--- src/rtl/uop_fetch_seq.sv ---
// uop_fetch_seq
//   Sequencer between the microcode uop buffer and the issue stage. Walks the
//   uop buffer from a start address, pushes each two-slot bundle into a small
//   FIFO and presents the FIFO head downstream over valid/ready. Supports
//   end-of-microcode detection, redirect (flush + refetch) and branch-tag kill.
//
// Ports
//   clk, reset        clock, synchronous active-high reset
//   start/start_addr  begin sequencing (honoured in IDLE/DONE only)
//   uop_addr / uop    read address to the uop buffer / combinational bundle back
//   out_bundle/out_valid/out_ready  FIFO head, downstream handshake
//   kill_valid/kill_tag             clear slot valid bits carrying kill_tag
//   redirect_valid/redirect_addr    flush FIFO and refetch from redirect_addr
//   busy / done       state is FETCH or DRAIN / state is DONE
//
// Slot layout (slot1 at +36): [35:4] instruction, [3:2] tag, [1] valid, [0] ctl.
module uop_fetch_seq #(
  parameter int UOP_BUF_SIZE           = 128,
  parameter int UOP_BUF_WIDTH          = 72,
  parameter int MAX_PREDICT_DEPTH_BITS = 2,
  parameter int FIFO_DEPTH             = 4
) (
  input  logic                              clk,
  input  logic                              reset,
  input  logic                              start,
  input  logic [$clog2(UOP_BUF_SIZE)-1:0]   start_addr,
  output logic [$clog2(UOP_BUF_SIZE)-1:0]   uop_addr,
  input  logic [UOP_BUF_WIDTH-1:0]          uop,
  output logic [UOP_BUF_WIDTH-1:0]          out_bundle,
  output logic                              out_valid,
  input  logic                              out_ready,
  input  logic                              kill_valid,
  input  logic [MAX_PREDICT_DEPTH_BITS-1:0] kill_tag,
  input  logic                              redirect_valid,
  input  logic [$clog2(UOP_BUF_SIZE)-1:0]   redirect_addr,
  output logic                              busy,
  output logic                              done
);

  localparam int AW    = $clog2(UOP_BUF_SIZE);
  localparam int PW    = $clog2(FIFO_DEPTH);
  localparam int CW    = PW + 1;
  localparam int TB    = MAX_PREDICT_DEPTH_BITS;
  localparam int SLOT1 = 36;

  typedef enum logic [1:0] {S_IDLE, S_FETCH, S_DRAIN, S_DONE} state_t;

  state_t                   state_q, state_d;
  logic [AW-1:0]            pc_q, pc_d, pc_inc;
  logic [PW-1:0]            rd_q, rd_d, wr_q, wr_d;
  logic [CW-1:0]            count_q, count_d;
  logic [UOP_BUF_WIDTH-1:0] fifo_q [FIFO_DEPTH];
  logic [UOP_BUF_WIDTH-1:0] fifo_d [FIFO_DEPTH];
  logic                     can_fetch, is_term, push, pop;

  // Clear the valid bit of every slot whose tag matches the kill tag.
  function automatic logic [UOP_BUF_WIDTH-1:0] squash(
    input logic [UOP_BUF_WIDTH-1:0] b,
    input logic                     kv,
    input logic [TB-1:0]            kt
  );
    logic [UOP_BUF_WIDTH-1:0] r;
    r = b;
    if (kv && (b[2 +: TB] == kt))         r[1]         = 1'b0;
    if (kv && (b[SLOT1+2 +: TB] == kt))   r[SLOT1+1]   = 1'b0;
    return r;
  endfunction

  // Fetch decisions use the registered count only, so a pop this cycle
  // never frees a slot for a push in the same cycle.
  always_comb begin
    can_fetch = (state_q == S_FETCH) && (count_q != CW'(FIFO_DEPTH));
    // Terminator detection looks at the raw bundle, before any kill.
    is_term   = ~uop[SLOT1+1] & ~uop[1];
    push      = can_fetch && !is_term && !redirect_valid;
    pop       = out_valid && out_ready && !redirect_valid;
    pc_inc    = (pc_q == AW'(UOP_BUF_SIZE - 1)) ? '0 : pc_q + AW'(1);
  end

  // FIFO bookkeeping; redirect flushes and resets the pointers.
  always_comb begin
    count_d = count_q + CW'(push) - CW'(pop);
    rd_d    = pop  ? rd_q + PW'(1) : rd_q;
    wr_d    = push ? wr_q + PW'(1) : wr_q;
    if (redirect_valid) begin
      count_d = '0;
      rd_d    = '0;
      wr_d    = '0;
    end
  end

  // Every entry sees the kill in parallel; the entry being written takes the
  // squashed incoming bundle instead.
  for (genvar gi = 0; gi < FIFO_DEPTH; gi++) begin : g_entry
    assign fifo_d[gi] = (push && (wr_q == PW'(gi))) ? squash(uop, kill_valid, kill_tag)
                                                    : squash(fifo_q[gi], kill_valid, kill_tag);
  end

  // State register.
  always_ff @(posedge clk) begin
    if (reset) begin
      state_q <= S_IDLE;
      pc_q    <= '0;
      count_q <= '0;
      rd_q    <= '0;
      wr_q    <= '0;
    end else begin
      state_q <= state_d;
      pc_q    <= pc_d;
      count_q <= count_d;
      rd_q    <= rd_d;
      wr_q    <= wr_d;
    end
  end

  // Payload storage carries no reset: contents are meaningless while empty.
  always_ff @(posedge clk) begin
    for (int i = 0; i < FIFO_DEPTH; i++) begin
      fifo_q[i] <= fifo_d[i];
    end
  end

  // Next-state logic. Redirect beats start and applies in every state.
  always_comb begin
    state_d = state_q;
    pc_d    = pc_q;
    if (redirect_valid) begin
      state_d = S_FETCH;
      pc_d    = redirect_addr;
    end else begin
      case (state_q)
        S_IDLE, S_DONE: begin
          if (start) begin
            state_d = S_FETCH;
            pc_d    = start_addr;
          end
        end
        S_FETCH: begin
          if (can_fetch) begin
            if (is_term) state_d = S_DRAIN;
            else         pc_d    = pc_inc;
          end
        end
        S_DRAIN: begin
          if (count_d == '0) state_d = S_DONE;
        end
        default: state_d = S_IDLE;
      endcase
    end
  end

  // Outputs.
  always_comb begin
    uop_addr   = pc_q;
    out_valid  = (count_q != '0);
    out_bundle = fifo_q[rd_q];
    busy       = (state_q == S_FETCH) || (state_q == S_DRAIN);
    done       = (state_q == S_DONE);
  end

endmodule

--- config.mk ---
export PLATFORM = asap7
export DESIGN_NAME = uop_fetch_seq
export DESIGN_NICKNAME = d
export VERILOG_FILES = /design/src/rtl/uop_fetch_seq.sv
export SDC_FILE = /design/constraint.sdc
export NUM_CORES = 1
export LEC_CHECK = 0
export ABC_AREA = 1
export ABC_CLOCK_PERIOD_IN_PS = 736
export BUFFER_PORTS_ARGS = -buffer_cell BUFx4_ASAP7_75t_R
export CAP_MARGIN = 30
export CORE_MARGIN = 0.5
export CORE_UTILIZATION = 30
export CORNER = WC
export DETAILED_ROUTE_END_ITERATION = 12
export GPL_ROUTABILITY_DRIVEN = 1
export HOLD_SLACK_MARGIN = 2.0
export PLACE_DENSITY_LB_ADDON = 0.08
export SLEW_MARGIN = 20
export SYNTH_ARGS = -nofsm -noshare
export SYNTH_HDL_FRONTEND = slang
export SYNTH_SLANG_ARGS = --single-unit
--- constraint.sdc ---
# times in ps, capacitances in fF
create_clock -name clk -period 736 [get_ports clk]
set_input_delay 36.8 -clock clk [delete_from_list [all_inputs] [get_ports clk]]
set_output_delay 36.8 -clock clk [all_outputs]
set_load 2 [all_outputs]
# Word level (Yosys, flattened, before mapping)
# Memories as Yosys holds them, arrays and structs flattened. A register that Yosys moved wholly into a read port is not among the register bits.
# Cells that the tools add are included.
dict set report classes {
  n_reduce_logical 32
  bitwise 3
  n_eq_ne 27
  mux 29
  add_sub_neg 5
}
# op count
set ops {}
lappend ops {{two-way mux 72 bit} 4}
lappend ops {{two-way mux 7 bit} 5}
lappend ops {{equality test 2 bit} 10}
lappend ops {{logical AND 1 bit} 19}
lappend ops {{inequality test 3 bit, second input constant} 6}
lappend ops {{one-hot mux 7 bit (2 select lines)} 1}
lappend ops {{two-way mux 2 bit} 6}
lappend ops {{AND reduction 4 bit} 3}
lappend ops {{two-way mux 1 bit} 11}
lappend ops {{equality test 2 bit, second input constant} 4}
lappend ops {{inequality test 2 bit, second input constant} 4}
lappend ops {{adder 7 x 1 -> 7 bit, second input constant} 1}
lappend ops {{equality test 7 bit, second input constant} 1}
lappend ops {{one-hot mux 2 bit (3 select lines)} 1}
lappend ops {{nonzero test 3 bit} 2}
lappend ops {{adder 2 x 1 -> 2 bit, second input constant} 2}
lappend ops {{equality test 2 x 1 -> 1 bit, second input constant} 2}
lappend ops {{logical NOT 2 bit} 2}
lappend ops {{OR reduction 2 bit} 2}
lappend ops {{adder 3 x 1 -> 3 bit} 1}
lappend ops {{logical NOT 3 bit} 1}
lappend ops {{two-way mux 3 bit} 1}
lappend ops {{subtractor 3 x 1 -> 3 bit} 1}
lappend ops {{logical NOT 1 bit} 2}
lappend ops {{3 further kinds} 4}
dict set report word_totals {
  ramBits 288
  n_memories 1
  in_bits 94
  elab_cells 103
  output_inout_bits 82
  ff_bits 16
}
# name depth width read_ports rd_ports_with_merged_regs write_ports line_no
set mem_list {}
lappend mem_list {fifo_q 4 72 5 1 4 52} ;# logic [UOP_BUF_WIDTH-1:0] fifo_q [FIFO_DEPTH];

# Depth between registers and ports, before layout
# Gate-level depths: netlist of the first run.
dict set report depth {
  word_depth 12
  mapped_depth 13
  mapped_depth_nobuf 13
}

# Worst setup path before layout of the first run
# No wires, ideal clock.
dict set report synth_path {
  kind {register to register}
  start {register state_q[0]}
  end {register state_q[0]}
  period_less_slack_ps 551.4
  setup_time_ps 29.9
  path_slack_ps 184.6
  path_buffers 0
  t_required_ps 706.1
  t_arrival_ps 521.6
  stages_incl_launch_ff 14
  cell_sequence {DFFHQNx1 > INVx2 > NAND2x2 > NOR2x2 > NAND3x2 > XOR2x2 > NOR2x1 > FAx1 > XNOR2x2 > NOR2x1 > AO21x1 > AOI21x1 > OAI21x1 > AOI21x1}
}
dict set report synth_via {
  elab_chain_cells 10
  elab_cells_between_ends 19
  classes_between {add/sub: 2; eq/ne: 7; mux: 3; reduce/logical: 7}
}
# item line_no
set synth_lines {}
lappend synth_lines {{start: declaration} 48} ;# state_t state_q, state_d;
lappend synth_lines {{start signal: assignment} 108} ;# state_q <= state_d;
lappend synth_lines {{equality test 2 x 1 -> 1 bit} {72, 131}}
lappend synth_lines {{logical AND 1 bit} 72} ;# can_fetch = (state_q == S_FETCH) && (count_q != CW'(FIFO_DEPTH));
lappend synth_lines {{logical AND 1 bit (2 in a row)} 75} ;# push = can_fetch && !is_term && !redirect_valid;
lappend synth_lines {{adder 3 x 1 -> 3 bit} 82} ;# count_d = count_q + CW'(push) - CW'(pop);
lappend synth_lines {{subtractor 3 x 1 -> 3 bit} 82}
lappend synth_lines {{two-way mux 3 bit} 85} ;# if (redirect_valid) begin
lappend synth_lines {{logical NOT 3 bit} 145} ;# if (count_d == '0) state_d = S_DONE;
lappend synth_lines {{inequality test 3 bit (no line)} n/a}
lappend synth_lines {{AND reduction 4 bit (no line)} n/a}
# Several ways; a longest one is shown, not always the timed one.
# A chain may end at the register's enable or synchronous reset.

==> impl_metrics.prom, run 1 <==
# TYPE chip_impl_metric gauge
chip_impl_metric{name="die_y",unit="microns"} 27.0
chip_impl_metric{name="share_of_post_route_cells_with_drive_strength_above_1",unit="%"} 41.5
chip_impl_metric{name="synthesized_area_per_cell",unit="sq um"} 0.132
chip_impl_metric{name="worst-endpoint-required",unit="ps"} 699
chip_impl_metric{name="dp_cells",unit=""} 1860
chip_impl_info{name="end_kind",value="output port"} 1
chip_impl_metric{name="final-hold-violation-count",unit=""} 0
chip_impl_info{name="timing.critical_path.from_type",value="flop"} 1
chip_impl_metric{name="area_delta_synth_final",unit="%"} 19.5
chip_impl_metric{name="mappedNetlistNets",unit=""} 1626
chip_impl_metric{name="crit_path_max_fanout",unit=""} 56
chip_impl_info{name="ys_top_cells_by_area",value="DFFHQNx1 (44%), NAND2x1 (16%), OA21x2 (15%)"} 1
chip_impl_metric{name="max_cap_viol_count",unit=""} 0
chip_impl_info{name="worstHoldPathType",value="in -> reg"} 1
chip_impl_metric{name="first_global_vias",unit=""} 13313
chip_impl_metric{name="grt_first_pass_wirelength",unit="mm"} 7.16
chip_impl_info{name="worst-setup-path-type",value="reg -> out"} 1
chip_impl_metric{name="report.power.total",unit="W"} 0.00103
chip_impl_metric{name="multiInputGateArea",unit="sq um"} 102
chip_impl_metric{name="holdBufCountCts",unit=""} 173
chip_impl_metric{name="synth_sequential_area_ratio",unit="%"} 44.1
chip_impl_metric{name="synth_warnings",unit=""} 1
chip_impl_info{name="rsz0062_at_grt",value="no"} 1
chip_impl_metric{name="h-tree-depth",unit=""} 1
chip_impl_metric{name="sum_of_net_half_perimeters_after_detailed_placement",unit="mm"} 2.83
chip_impl_metric{name="timing_worst_slew_pin_value",unit="ps"} 223
chip_impl_metric{name="ioPinCount",unit=""} 176
chip_impl_metric{name="timing.final.crit_period",unit="ps"} 673
chip_impl_metric{name="place.gp.congestion",unit=""} 0.521
chip_impl_metric{name="route.detailed.wl_per_inst",unit="microns"} 2.24
chip_impl_info{name="tritoncts",value="built"} 1
chip_impl_metric{name="ctsResizeCount",unit=""} 0
chip_impl_metric{name="setup-violations-final",unit=""} 0
chip_impl_metric{name="worst_setup_hold_path_clk_slew",unit="ps"} 22
chip_impl_metric{name="numClockSinks",unit=""} 306
chip_impl_metric{name="floorplan.initialDensity",unit="%"} 30.1
chip_impl_info{name="root_buffer",value="BUFx8"} 1
chip_impl_metric{name="design.final.nets",unit=""} 1911
chip_impl_metric{name="die_width",unit="microns"} 27.0
chip_impl_metric{name="netlist_instances",unit=""} 1531
chip_impl_metric{name="drv_slew",unit=""} 0
chip_impl_metric{name="layoutNonFillerInstCount",unit=""} 2069
chip_impl_metric{name="grt_use_total",unit="%"} 7.57
chip_impl_metric{name="post_route_clock_period_utilization",unit="%"} 91.5
chip_impl_metric{name="max_clock_freq",unit="MHz"} 1490
chip_impl_metric{name="p_per_area",unit="nW/um^2"} 4260
chip_impl_metric{name="final.setup.tns",unit="ps"} 0
chip_impl_metric{name="synth_cell_types",unit=""} 28
chip_impl_metric{name="cts.repair_timing.setup_buffer_count",unit=""} 0
chip_impl_metric{name="vias",unit=""} 14110
chip_impl_metric{name="insertedDiodeCount",unit=""} 0
chip_impl_metric{name="max-slew-margin-rel",unit="%"} 30.2
chip_impl_metric{name="arrival",unit="ps"} 637
chip_impl_metric{name="nFillCells",unit=""} 3292
chip_impl_metric{name="drc",unit=""} 0
chip_impl_metric{name="synth.cell_area",unit="sq um"} 202
chip_impl_metric{name="seq_area",unit="sq um"} 89.3
chip_impl_metric{name="firstDrtPassIters",unit=""} 4
chip_impl_metric{name="core_area",unit="sq um"} 672
chip_impl_metric{name="synth_seq_cells",unit=""} 306
chip_impl_metric{name="cts-buffers-inserted",unit=""} 20
chip_impl_metric{name="postLayoutSetupSlackWorst",unit="ps"} 62.7
chip_impl_metric{name="power_leakage",unit="nW"} 3170
chip_impl_metric{name="yosysTopAreaCellShare",unit="%"} 44.1
chip_impl_metric{name="numPortBuffers",unit=""} 175
chip_impl_metric{name="final.setup_skew",unit="ps"} 12.8
chip_impl_info{name="ys_dominant_reg_cell",value="DFFHQNx1"} 1
chip_impl_metric{name="drt-total-wl",unit="mm"} 4.63
chip_impl_metric{name="power.ir.vdd_worst",unit="uV"} 1550
chip_impl_info{name="outcome",value="finished clean"} 1
chip_impl_metric{name="maximum_number_of_pins_on_one_net_before_global_route_repair",unit=""} 79
chip_impl_metric{name="place_worst_setup_slack",unit="ps"} 121
chip_impl_info{name="synth.most_common_cell",value="NAND2x1"} 1
chip_impl_metric{name="vias_per_cell",unit=""} 6.82
chip_impl_metric{name="cts_buffer_depth",unit=""} 3
chip_impl_metric{name="grt-ovfl-total",unit=""} 0
chip_impl_metric{name="synth-async-reset-ratio",unit="%"} 0
chip_impl_info{name="synth_top_cells_by_count",value="NAND2x1 (367), AO21x1 (306), DFFHQNx1 (306)"} 1
chip_impl_metric{name="clk-insertion-delay-late",unit="ps"} 129
chip_impl_metric{name="drt_first_iter_violations",unit=""} 170
chip_impl_metric{name="final_antenna_net_count",unit=""} 0
chip_impl_info{name="netlist.top_cell.by_area",value="DFFHQNx1"} 1
chip_impl_metric{name="die_area",unit="sq um"} 728
chip_impl_metric{name="placementRows",unit=""} 96
[cell families (layout without fill, tap and decap cells)]
group	Yosys count	after routing	share of synthesized area (%)
AOI/OAI and AO/OA	636	636	30.3
xor gates and xnor gates	21	21	1.66
adders and majority gates	1	1	0.101
buffers and inverters	149	446	5.41
DFF	306	306	44.1
and+or+nand+nor	418	418	18.5
[report_power, final]
part / switching, W / total, W / internal, W / leakage, nW
clock network: 0.000140 / 0.000301 / 0.000160 / 158
registers: 0.0000268 / 0.000483 / 0.000455 / 1000
logic: 0.0000915 / 0.000246 / 0.000153 / 2010
total: 0.000259 / 0.00103 / 0.000768 / 3170
[path summary, 6_finish.rpt]
check | from | end | slack (ps) | cells after the start
worst max-delay path | flop | out_bundle[34] | 63 | 6
worst min-delay path | redirect_valid | count_q[2]$_SDFF_PP0_ | 13 | 4
worst max register to register | state_q[1]$_SDFFE_PP0P_ | state_q[0]$_SDFFE_PP0P_ | 112 | 13
worst min register to register | fifo_q[1][37]$_SDFFCE_PN0P_ | fifo_q[1][37]$_SDFFCE_PN0P_ | 77 | 1
[critical path: stages, from the launching register on]
cell	delay, ps
DFFHQNx3	162
INVx4	110
BUFx6f	80
AO21x1	35
AO21x1	27
NAND2x1	19
BUFx4	44
[flip-flops by register name, indices dropped and copies added, names as in the netlist, named ones only]
register	flops
rd_q	2
state_q	2
uop_addr	7
fifo_q	288
wr_q	2
count_q	3
[routing by layer]
layer	wire [microns]	vias up	global-route usage (%)
M1	-	5692	-
M2	2130	7851	19.2
M3	2140	435	14.7
M4	228	132	1.51
M5	130	0	1.58
M6	0	0	0
M7	0	-	0
[area by class of cell]
cell class              instances  area share [%]
flip-flops and latches        306            36.9
clock buffers                  30            3.00
multi-input cells            1076            42.3
clock inverters                 4           0.139
inverters                      32           0.639
repair buffers                380            14.1
well taps                     241            2.90
[metrics by stage]
step                      hold WS [ps]  area, sq um  util (%)
after CTS                         3.57          242      36.0
after floorplan                   53.9          202         -
after global placement            76.8          222      33.0
after global routing              2.37          242      36.0
final                             13.4          242      36.0
after detailed placement          76.4          222      33.0
[cell usage in the layout (no fill, tap or decap), drive strengths merged]
cell      n
AOI211    1
INV      36
XOR2     20
BUF     410
AND3     12
NOR2     16
NAND3     2
AO32      1
OAI21    11
AOI21    12
AO21    306
OA211     4
OA21    291
OR3       4
AND2     11
XNOR2     1
AOI22     2
DFFHQN  306
FA        1
OAI22     8
NAND2   373
Note: power is estimated with default switching activity, not from simulation.
==> run 2: changes to the inputs <==
--- a/config.mk
+++ b/config.mk
@@ -5,8 +5,7 @@
 export SDC_FILE = /design/constraint.sdc
 export NUM_CORES = 1
 export LEC_CHECK = 0
-export ABC_AREA = 1
-export ABC_CLOCK_PERIOD_IN_PS = 736
+export ABC_CLOCK_PERIOD_IN_PS = 580
 export BUFFER_PORTS_ARGS = -buffer_cell BUFx4_ASAP7_75t_R
 export CAP_MARGIN = 30
 export CORE_MARGIN = 0.5
==> constraint.sdc (replaced) <==
# times in ps, capacitances in fF
create_clock -name clk -period 580 [get_ports clk]
set_input_delay 29 -clock clk [delete_from_list [all_inputs] [get_ports clk]]
set_output_delay 29 -clock clk [all_outputs]
set_load 2 [all_outputs]
==> run 2 against run 1 <==
Against the previous run: global-route usage fell by 0.078 points; critical path type unchanged; clock skew down 1.4 ps; largest power group unchanged; highest routed layer unchanged; register-to-register slack worse by 69 ps; critical endpoint is now out_bundle[23]; final cell count increased by 12%.
==> impl_metrics.prom, run 2 <==
# TYPE chip_impl_metric gauge
chip_impl_info{name="hold-path-endpoint",value="fifo_q[1][26]$_DFFE_PP_"} 1
chip_impl_info{name="largest_register",value="fifo_q"} 1
chip_impl_metric{name="nFillCells",unit=""} 3512
chip_impl_metric{name="setup.reg_to_reg.worst_slack",unit="ps"} 43
chip_impl_metric{name="h-tree-depth",unit=""} 1
chip_impl_metric{name="worst_hold_path_stage_count",unit=""} 4
chip_impl_metric{name="synth_sequential_area_ratio",unit="%"} 42.1
chip_impl_metric{name="worst-r2r-cell-count",unit=""} 8
chip_impl_metric{name="grt_first_pass_wirelength",unit="mm"} 7.41
chip_impl_metric{name="clk-insertion-delay-late",unit="ps"} 129
chip_impl_metric{name="numClockSinks",unit=""} 306
chip_impl_metric{name="worst-endpoint-required",unit="ps"} 551
chip_impl_metric{name="mappedNetlistNets",unit=""} 1758
chip_impl_metric{name="largest_reg_flops",unit=""} 288
chip_impl_metric{name="synth-async-reset-ratio",unit="%"} 0
chip_impl_metric{name="timing_worst_slew_pin_value",unit="ps"} 204
chip_impl_info{name="layout.cells.most_common_list",value="DFFHQNx1 (304), NOR2x1 (291), BUFx2 (283), AO21x1 (256), AO21x2 (182)"} 1
chip_impl_metric{name="grt_use_total",unit="%"} 7.49
chip_impl_info{name="rsz0062_at_grt",value="yes"} 1
chip_impl_metric{name="insertedDiodeCount",unit=""} 0
chip_impl_metric{name="floorplan.initialDensity",unit="%"} 30.2
chip_impl_info{name="rr_startpoint",value="count_q[1]$_SDFF_PP0_"} 1
chip_impl_info{name="synth.most_common_cell",value="DFFHQNx1"} 1
chip_impl_metric{name="synthesized_area_per_cell",unit="sq um"} 0.127
chip_impl_metric{name="max_cap_viol_count",unit=""} 0
chip_impl_metric{name="netlist_instances",unit=""} 1663
chip_impl_metric{name="vias",unit=""} 14807
chip_impl_metric{name="max_clock_freq",unit="MHz"} 1760
chip_impl_metric{name="max-slew-margin-rel",unit="%"} 36.1
chip_impl_metric{name="final-hold-violation-count",unit=""} 0
chip_impl_metric{name="power_leakage",unit="nW"} 3380
chip_impl_metric{name="final.setup.tns",unit="ps"} 0
chip_impl_info{name="outcome",value="finished clean"} 1
chip_impl_metric{name="die_area",unit="sq um"} 761
chip_impl_metric{name="area_delta_synth_final",unit="%"} 21.3
chip_impl_metric{name="drv_slew",unit=""} 0
chip_impl_metric{name="vias_per_cell",unit=""} 6.41
chip_impl_metric{name="fin_worst_hold_slack",unit="ps"} 9.12
chip_impl_metric{name="route.detailed.wl_per_inst",unit="microns"} 2.05
chip_impl_metric{name="placementRows",unit=""} 98
chip_impl_metric{name="final.setup_skew",unit="ps"} 11.4
chip_impl_info{name="root_buffer",value="BUFx8"} 1
chip_impl_info{name="worstHoldPathType",value="in -> reg"} 1
chip_impl_metric{name="first_global_vias",unit=""} 14169
chip_impl_metric{name="numPortBuffers",unit=""} 175
chip_impl_metric{name="post_route_clock_period_utilization",unit="%"} 98.1
chip_impl_metric{name="setup-violations-final",unit=""} 0
chip_impl_metric{name="drc",unit=""} 0
chip_impl_info{name="ys_dominant_reg_cell",value="DFFHQNx1"} 1
chip_impl_metric{name="place.gp.congestion",unit=""} 0.527
chip_impl_metric{name="cts-buffers-inserted",unit=""} 21
chip_impl_metric{name="synth_seq_cells",unit=""} 306
chip_impl_info{name="worst_r2r_endpoint",value="fifo_q[0][58]$_DFFE_PP_"} 1
chip_impl_metric{name="design.final.nets",unit=""} 2145
chip_impl_metric{name="crit_path_max_fanout",unit=""} 32
chip_impl_metric{name="die_y",unit="microns"} 27.6
chip_impl_metric{name="die_width",unit="microns"} 27.6
chip_impl_metric{name="synth_cell_types",unit=""} 35
chip_impl_info{name="netlist.top_cell.by_area",value="DFFHQNx1"} 1
chip_impl_metric{name="arrival",unit="ps"} 540
chip_impl_metric{name="share_of_post_route_cells_with_drive_strength_above_1",unit="%"} 43.7
chip_impl_info{name="synth_top_cells_by_count",value="DFFHQNx1 (306), NOR2x1 (291), AO21x1 (256)"} 1
chip_impl_metric{name="p_per_area",unit="nW/um^2"} 7060
chip_impl_metric{name="firstDrtPassIters",unit=""} 3
chip_impl_metric{name="synth.cell_area",unit="sq um"} 212
chip_impl_info{name="worst-setup-path-type",value="reg -> out"} 1
chip_impl_info{name="timing.critical_path.from_type",value="flop"} 1
chip_impl_info{name="ys_top_cells_by_area",value="DFFHQNx1 (42%), NOR2x1 (12%), AO21x1 (11%)"} 1
chip_impl_metric{name="ioPinCount",unit=""} 176
chip_impl_metric{name="cts_buffer_depth",unit=""} 3
chip_impl_metric{name="drt_first_iter_violations",unit=""} 197
chip_impl_metric{name="synth_warnings",unit=""} 1
chip_impl_metric{name="core_area",unit="sq um"} 702
chip_impl_metric{name="maximum_number_of_pins_on_one_net_before_global_route_repair",unit=""} 61
chip_impl_metric{name="power.ir.vdd_worst",unit="uV"} 2510
chip_impl_metric{name="sum_of_net_half_perimeters_after_detailed_placement",unit="mm"} 3.00
chip_impl_metric{name="drt-total-wl",unit="mm"} 4.74
chip_impl_metric{name="grt-ovfl-total",unit=""} 0
chip_impl_metric{name="yosysTopAreaCellShare",unit="%"} 42.1
chip_impl_metric{name="final_antenna_net_count",unit=""} 0
chip_impl_metric{name="worst_setup_hold_path_clk_slew",unit="ps"} 23
chip_impl_info{name="final_common_cell",value="DFFHQNx1"} 1
chip_impl_info{name="tritoncts",value="built"} 1
chip_impl_metric{name="timing.final.crit_period",unit="ps"} 569
chip_impl_info{name="end_kind",value="output port"} 1
chip_impl_info{name="timing.hold.worst.start",value="uop[26]"} 1
-- run 2: cell types whose count changed in the layout (fill, tap and decap cells not counted), moves of 8 or more --
cell     change
OA21x2     -284
AND2x2      +65
AOI21x1      -8
AO21x1      -50
BUFx2      +102
INVx1      +136
XNOR2x2      +9
AO21x2     +182
NAND2x1    -282
NOR2x1     +278
OAI22x1      -8
OA211x2     +75
-- run 2: report_power, final --
group / total [W] / internal [W] / leakage [nW] / switching (W)
sequential: 0.000820 / 0.000722 / 911 / 0.0000973
combinational: 0.000583 / 0.000376 / 2290 / 0.000205
clock: 0.000413 / 0.000230 / 178 / 0.000183
-- run 2: final cells by class --
type	instances	area (sq um)	share of cell area [%]
flip-flops and latches	306	89.3	34.7
well taps	246	7.17	2.79
clock buffers	34	8.21	3.19
inverters	165	7.35	2.86
clock inverters	2	0.467	0.181
multi-input cells	1073	103	40.0
repair buffers	483	41.7	16.2
-- run 2: stage by stage --
step / instances / area, sq um / total power [W] / worst slack [ps] / util [%]
after floorplan: 1663 / 212 / 0.00125 / 3.78 / -
after global placement: 2017 / 230 / 0.00138 / 42.3 / 32.7
after detailed placement: 2017 / 230 / 0.00138 / 45.3 / 32.7
after CTS: 2298 / 256 / 0.00183 / 0.801 / 36.5
after global routing: 2309 / 257 / 0.00188 / -10.1 / 36.7
final: 2309 / 257 / 0.00182 / 11.0 / 36.7
-- run 2: cell families after synthesis --
logic type	count (synthesis)	share of synthesized area, %
adders and majority gates	1	0.0963
and+or+nand+nor	501	21.1
xor gates and xnor gates	28	2.12
AOI/OAI and AO/OA	543	25.2
buffers and inverters	284	9.36
DFF	306	42.1
-- run 2: what timing repair did --
| item | 4_1_cts | 5_1_grt |
|---|---|---|
| hold buffers | 243 | 11 |
| pin swaps | 0 | 0 |
| setup endpoints to repair | 47 | 43 |
| gates resized for setup | 6 | 6 |
| setup buffers | 2 | 0 |
| hold endpoints to repair | 306 | 22 |
-- run 2: worst max path at each step --
stage	slack (ps)	from	end	cells after the start
final	11	flop	out_bundle[23]	5
after global routing	-10	flop	out_bundle[20]	6
after CTS	0.8	flop	out_bundle[16]	6
after detailed placement	45	state_q[0]$_SDFFE_PP0P_	state_q[0]$_SDFFE_PP0P_	9
after global placement	42	state_q[0]$_SDFFE_PP0P_	state_q[0]$_SDFFE_PP0P_	9
after floorplan	4	state_q[0]$_SDFFE_PP0P_	state_q[0]$_SDFFE_PP0P_	10
-- run 2: routing by layer --
layer  track usage [%]  wire [microns]
M6                   0               0
M7                   0               0
M2                18.6            2150
M4                1.48             246
M5                1.46             130
M3                15.0            2210
-- run 2: critical path, cell delays in order (launching register included) --
cell and delay (ps):
DFFHQNx3 116, BUFx6f 54, BUFx5 78, OA211x2 66, AO21x1 38, BUFx4 44
==> run 3: changes to the inputs <==
--- a/config.mk
+++ b/config.mk
@@ -5,7 +5,7 @@
 export SDC_FILE = /design/constraint.sdc
 export NUM_CORES = 1
 export LEC_CHECK = 0
-export ABC_CLOCK_PERIOD_IN_PS = 580
+export ABC_CLOCK_PERIOD_IN_PS = 480
 export BUFFER_PORTS_ARGS = -buffer_cell BUFx4_ASAP7_75t_R
 export CAP_MARGIN = 30
 export CORE_MARGIN = 0.5
==> constraint.sdc (replaced) <==
# times in ps, capacitances in fF
create_clock -name clk -period 480 [get_ports clk]
set_input_delay 24 -clock clk [delete_from_list [all_inputs] [get_ports clk]]
set_output_delay 24 -clock clk [all_outputs]
set_load 2 [all_outputs]
==> run 3 against run 2 <==
Against the previous run: the run now ends with negative setup slack unresolved; critical path depth did not move; non-clock buffer count rose by 29; global-route usage barely moved.
==> impl_metrics.prom, run 3 (synthesis gave the netlist of run 2 again) <==
# TYPE chip_impl_metric gauge
chip_impl_info{name="rr_startpoint",value="state_q[0]$_SDFFE_PP0P_"} 1
chip_impl_metric{name="cts-buffers-inserted",unit=""} 20
chip_impl_info{name="end_kind",value="output port"} 1
chip_impl_metric{name="arrival",unit="ps"} 493
chip_impl_metric{name="critical-path-max-stage-delay",unit="ps"} 132
chip_impl_metric{name="share_seq_of_total_power",unit="%"} 44.8
chip_impl_metric{name="die_area",unit="sq um"} 761
chip_impl_metric{name="firstDrtPassIters",unit=""} 4
chip_impl_metric{name="share_of_post_route_cells_with_drive_strength_above_1",unit="%"} 44.6
chip_impl_metric{name="crit_path_max_fanout",unit=""} 31
chip_impl_info{name="cpMaxStageDelayCell",value="DFFHQNx3"} 1
chip_impl_metric{name="nFillCells",unit=""} 3549
chip_impl_metric{name="final-hold-violation-count",unit=""} 0
chip_impl_metric{name="max_clock_freq",unit="MHz"} 1940
chip_impl_metric{name="timing_worst_slew_pin_value",unit="ps"} 173
chip_impl_metric{name="design.final.nets",unit=""} 2173
chip_impl_metric{name="place.gp.congestion",unit=""} 0.525
chip_impl_metric{name="timing.final.crit_period",unit="ps"} 517
chip_impl_metric{name="multiInputGateArea",unit="sq um"} 103
chip_impl_info{name="root_buffer",value="BUFx8"} 1
chip_impl_metric{name="power.clock.fraction",unit="%"} 22.9
chip_impl_info{name="outcome",value="finished with violations"} 1
chip_impl_metric{name="worst_hold_path_stage_count",unit=""} 4
chip_impl_metric{name="h-tree-depth",unit=""} 1
chip_impl_metric{name="final.setup.tns",unit="ps"} -1798
chip_impl_metric{name="drv_slew",unit=""} 0
chip_impl_metric{name="layoutNonFillerInstCount",unit=""} 2337
chip_impl_metric{name="vias_per_cell",unit=""} 6.40
chip_impl_metric{name="largest_reg_flops",unit=""} 288
chip_impl_metric{name="dp_cells",unit=""} 2037
chip_impl_metric{name="drc",unit=""} 0
chip_impl_metric{name="p_per_area",unit="nW/um^2"} 8340
chip_impl_metric{name="place_worst_setup_slack",unit="ps"} -29.4
chip_impl_metric{name="comb_power_share",unit="%"} 32.3
chip_impl_info{name="critical_path.cell_chain",value="BUFx12f, BUFx12f, OA211x2, AO21x1, BUFx6f"} 1
chip_impl_metric{name="seq_area",unit="sq um"} 89.3
chip_impl_metric{name="final.setup_skew",unit="ps"} 12.5
chip_impl_info{name="worst_r2r_endpoint",value="state_q[0]$_SDFFE_PP0P_"} 1
chip_impl_metric{name="maximum_number_of_pins_on_one_net_before_global_route_repair",unit=""} 73
chip_impl_metric{name="power.share.switching",unit="%"} 26.6
chip_impl_metric{name="cts_buffer_depth",unit=""} 3
chip_impl_metric{name="ioPinCount",unit=""} 176
chip_impl_metric{name="clk-insertion-delay-late",unit="ps"} 129
chip_impl_info{name="worstHoldPathType",value="in -> reg"} 1
chip_impl_metric{name="grt-ovfl-total",unit=""} 0
chip_impl_metric{name="floorplan.initialDensity",unit="%"} 30.2
chip_impl_info{name="rsz0062_at_grt",value="yes"} 1
chip_impl_metric{name="route.detailed.wl_per_inst",unit="microns"} 2.09
chip_impl_metric{name="setup-violations-final",unit=""} 72
chip_impl_info{name="layout.cells.most_common_list",value="DFFHQNx1 (304), NOR2x1 (289), BUFx2 (282), AO21x1 (255), AO21x2 (183)"} 1
chip_impl_info{name="failing_checks",value="negative setup slack"} 1
chip_impl_metric{name="power.ir.vdd_worst",unit="uV"} 3250
chip_impl_metric{name="power_leakage",unit="nW"} 3660
chip_impl_metric{name="grt_first_pass_wirelength",unit="mm"} 7.43
chip_impl_info{name="crit_top_cell",value="BUFx12f"} 1
chip_impl_metric{name="worst-endpoint-required",unit="ps"} 456
chip_impl_metric{name="numPortBuffers",unit=""} 175
chip_impl_metric{name="insertedDiodeCount",unit=""} 0
chip_impl_info{name="final_common_cell",value="DFFHQNx1"} 1
chip_impl_metric{name="internal_power",unit="W"} 0.00162
chip_impl_metric{name="placed_cell_area",unit="sq um"} 232
chip_impl_metric{name="post_route_clock_period_utilization",unit="%"} 108
chip_impl_info{name="hold-path-endpoint",value="fifo_q[2][41]$_DFFE_PP_"} 1
chip_impl_metric{name="numClockSinks",unit=""} 306
chip_impl_info{name="worst-setup-path-type",value="reg -> out"} 1
chip_impl_metric{name="max-slew-margin-rel",unit="%"} 46.1
chip_impl_info{name="tritoncts",value="built"} 1
chip_impl_metric{name="sum_of_net_half_perimeters_after_detailed_placement",unit="mm"} 3.02
chip_impl_metric{name="grt_use_total",unit="%"} 7.50
chip_impl_metric{name="postLayoutSetupSlackWorst",unit="ps"} -36.6
chip_impl_metric{name="first_global_vias",unit=""} 14085
chip_impl_metric{name="die_y",unit="microns"} 27.6
chip_impl_metric{name="final_antenna_net_count",unit=""} 0
chip_impl_metric{name="setup.reg_to_reg.worst_slack",unit="ps"} -25
chip_impl_metric{name="vias",unit=""} 14965
chip_impl_metric{name="max_cap_viol_count",unit=""} 0
chip_impl_metric{name="p_sw",unit="W"} 0.000589
chip_impl_metric{name="worst_setup_hold_path_clk_slew",unit="ps"} 24
chip_impl_metric{name="drt-total-wl",unit="mm"} 4.89
chip_impl_metric{name="area_delta_synth_final",unit="%"} 25.1
chip_impl_info{name="largest_register",value="fifo_q"} 1
chip_impl_metric{name="die_width",unit="microns"} 27.6
chip_impl_metric{name="drt_first_iter_violations",unit=""} 299
chip_impl_metric{name="worst-r2r-cell-count",unit=""} 9
chip_impl_info{name="timing.hold.worst.start",value="uop[41]"} 1
chip_impl_metric{name="placementRows",unit=""} 98
chip_impl_metric{name="core_area",unit="sq um"} 702
chip_impl_metric{name="finish.utilization",unit="%"} 37.8
chip_impl_metric{name="layout.cell_area.non_filler",unit="sq um"} 265
chip_impl_info{name="timing.critical_path.from_type",value="flop"} 1
## run 3: how the worst max path moves through the flow
stage | startpoint | to | slack (ps) | cells past startpoint
after floorplan | state_q[0]$_SDFFE_PP0P_ | state_q[0]$_SDFFE_PP0P_ | -96 | 10
after global placement | state_q[0]$_SDFFE_PP0P_ | state_q[0]$_SDFFE_PP0P_ | -28 | 9
after detailed placement | state_q[0]$_SDFFE_PP0P_ | state_q[0]$_SDFFE_PP0P_ | -29 | 9
after CTS | flop | out_bundle[29] | -52 | 5
after global routing | flop | out_bundle[40] | -55 | 5
final | flop | out_bundle[40] | -37 | 5
## run 3: worst max-delay path: cells and delay by family, from the launching register on
| family | cells | cell delay [ps] |
|---|---|---|
| buffers and inverters | 3 | 119 |
| AOI/OAI and AO/OA | 2 | 95 |
| DFF | 1 | 132 |
## run 3: power by group through the flow
stage / registers [W] / clock network (W) / logic (W)
2_1_floorplan: 0.00100 / 0 / 0.000511
3_3_place_gp: 0.00101 / 0 / 0.000658
3_5_place_dp: 0.00101 / 0 / 0.000659
4_1_cts: 0.000992 / 0.000519 / 0.000710
5_1_grt: 0.00100 / 0.000536 / 0.000755
6_report: 0.000991 / 0.000506 / 0.000715
## run 3: metrics by stage
| stage | power [W] | hold WS (ps) |
|---|---|---|
| after CTS | 0.00222 | 2.28 |
| after floorplan | 0.00151 | 35.0 |
| final | 0.00221 | 7.15 |
| after global routing | 0.00229 | 2.35 |
| after detailed placement | 0.00167 | 66.3 |
| after global placement | 0.00167 | 66.5 |
## run 3: final cells by class
class                           count  area share [%]
Tap cell                          246            2.71
Timing Repair Buffer              512            18.7
Clock inverter                      4           0.143
Clock buffer                       31            3.12
Sequential cell                   306            33.7
Inverter                          165            2.78
Multi-Input combinational cell   1073            38.9
## run 3: timing repair
action                                  4_1_cts  5_1_grt
hold endpoints to repair                    304        4
gates resized for setup                     101       62
endpoints found under the setup margin       73      179
pin swaps                                     2        4
cloned                                        2        7
setup buffers                                 6        4
hold buffers                                246        2
## run 3: layer usage
metal	wire length (microns)	vias up	part of all wire, %	track usage [%]
M4	247	131	5.1	1.73
M7	0	-	0	0
M3	2280	481	47	15.0
M2	2230	8101	46	18.6
M5	132	4	2.7	1.24
M1	-	6248	-	-
M6	0	0	0	0
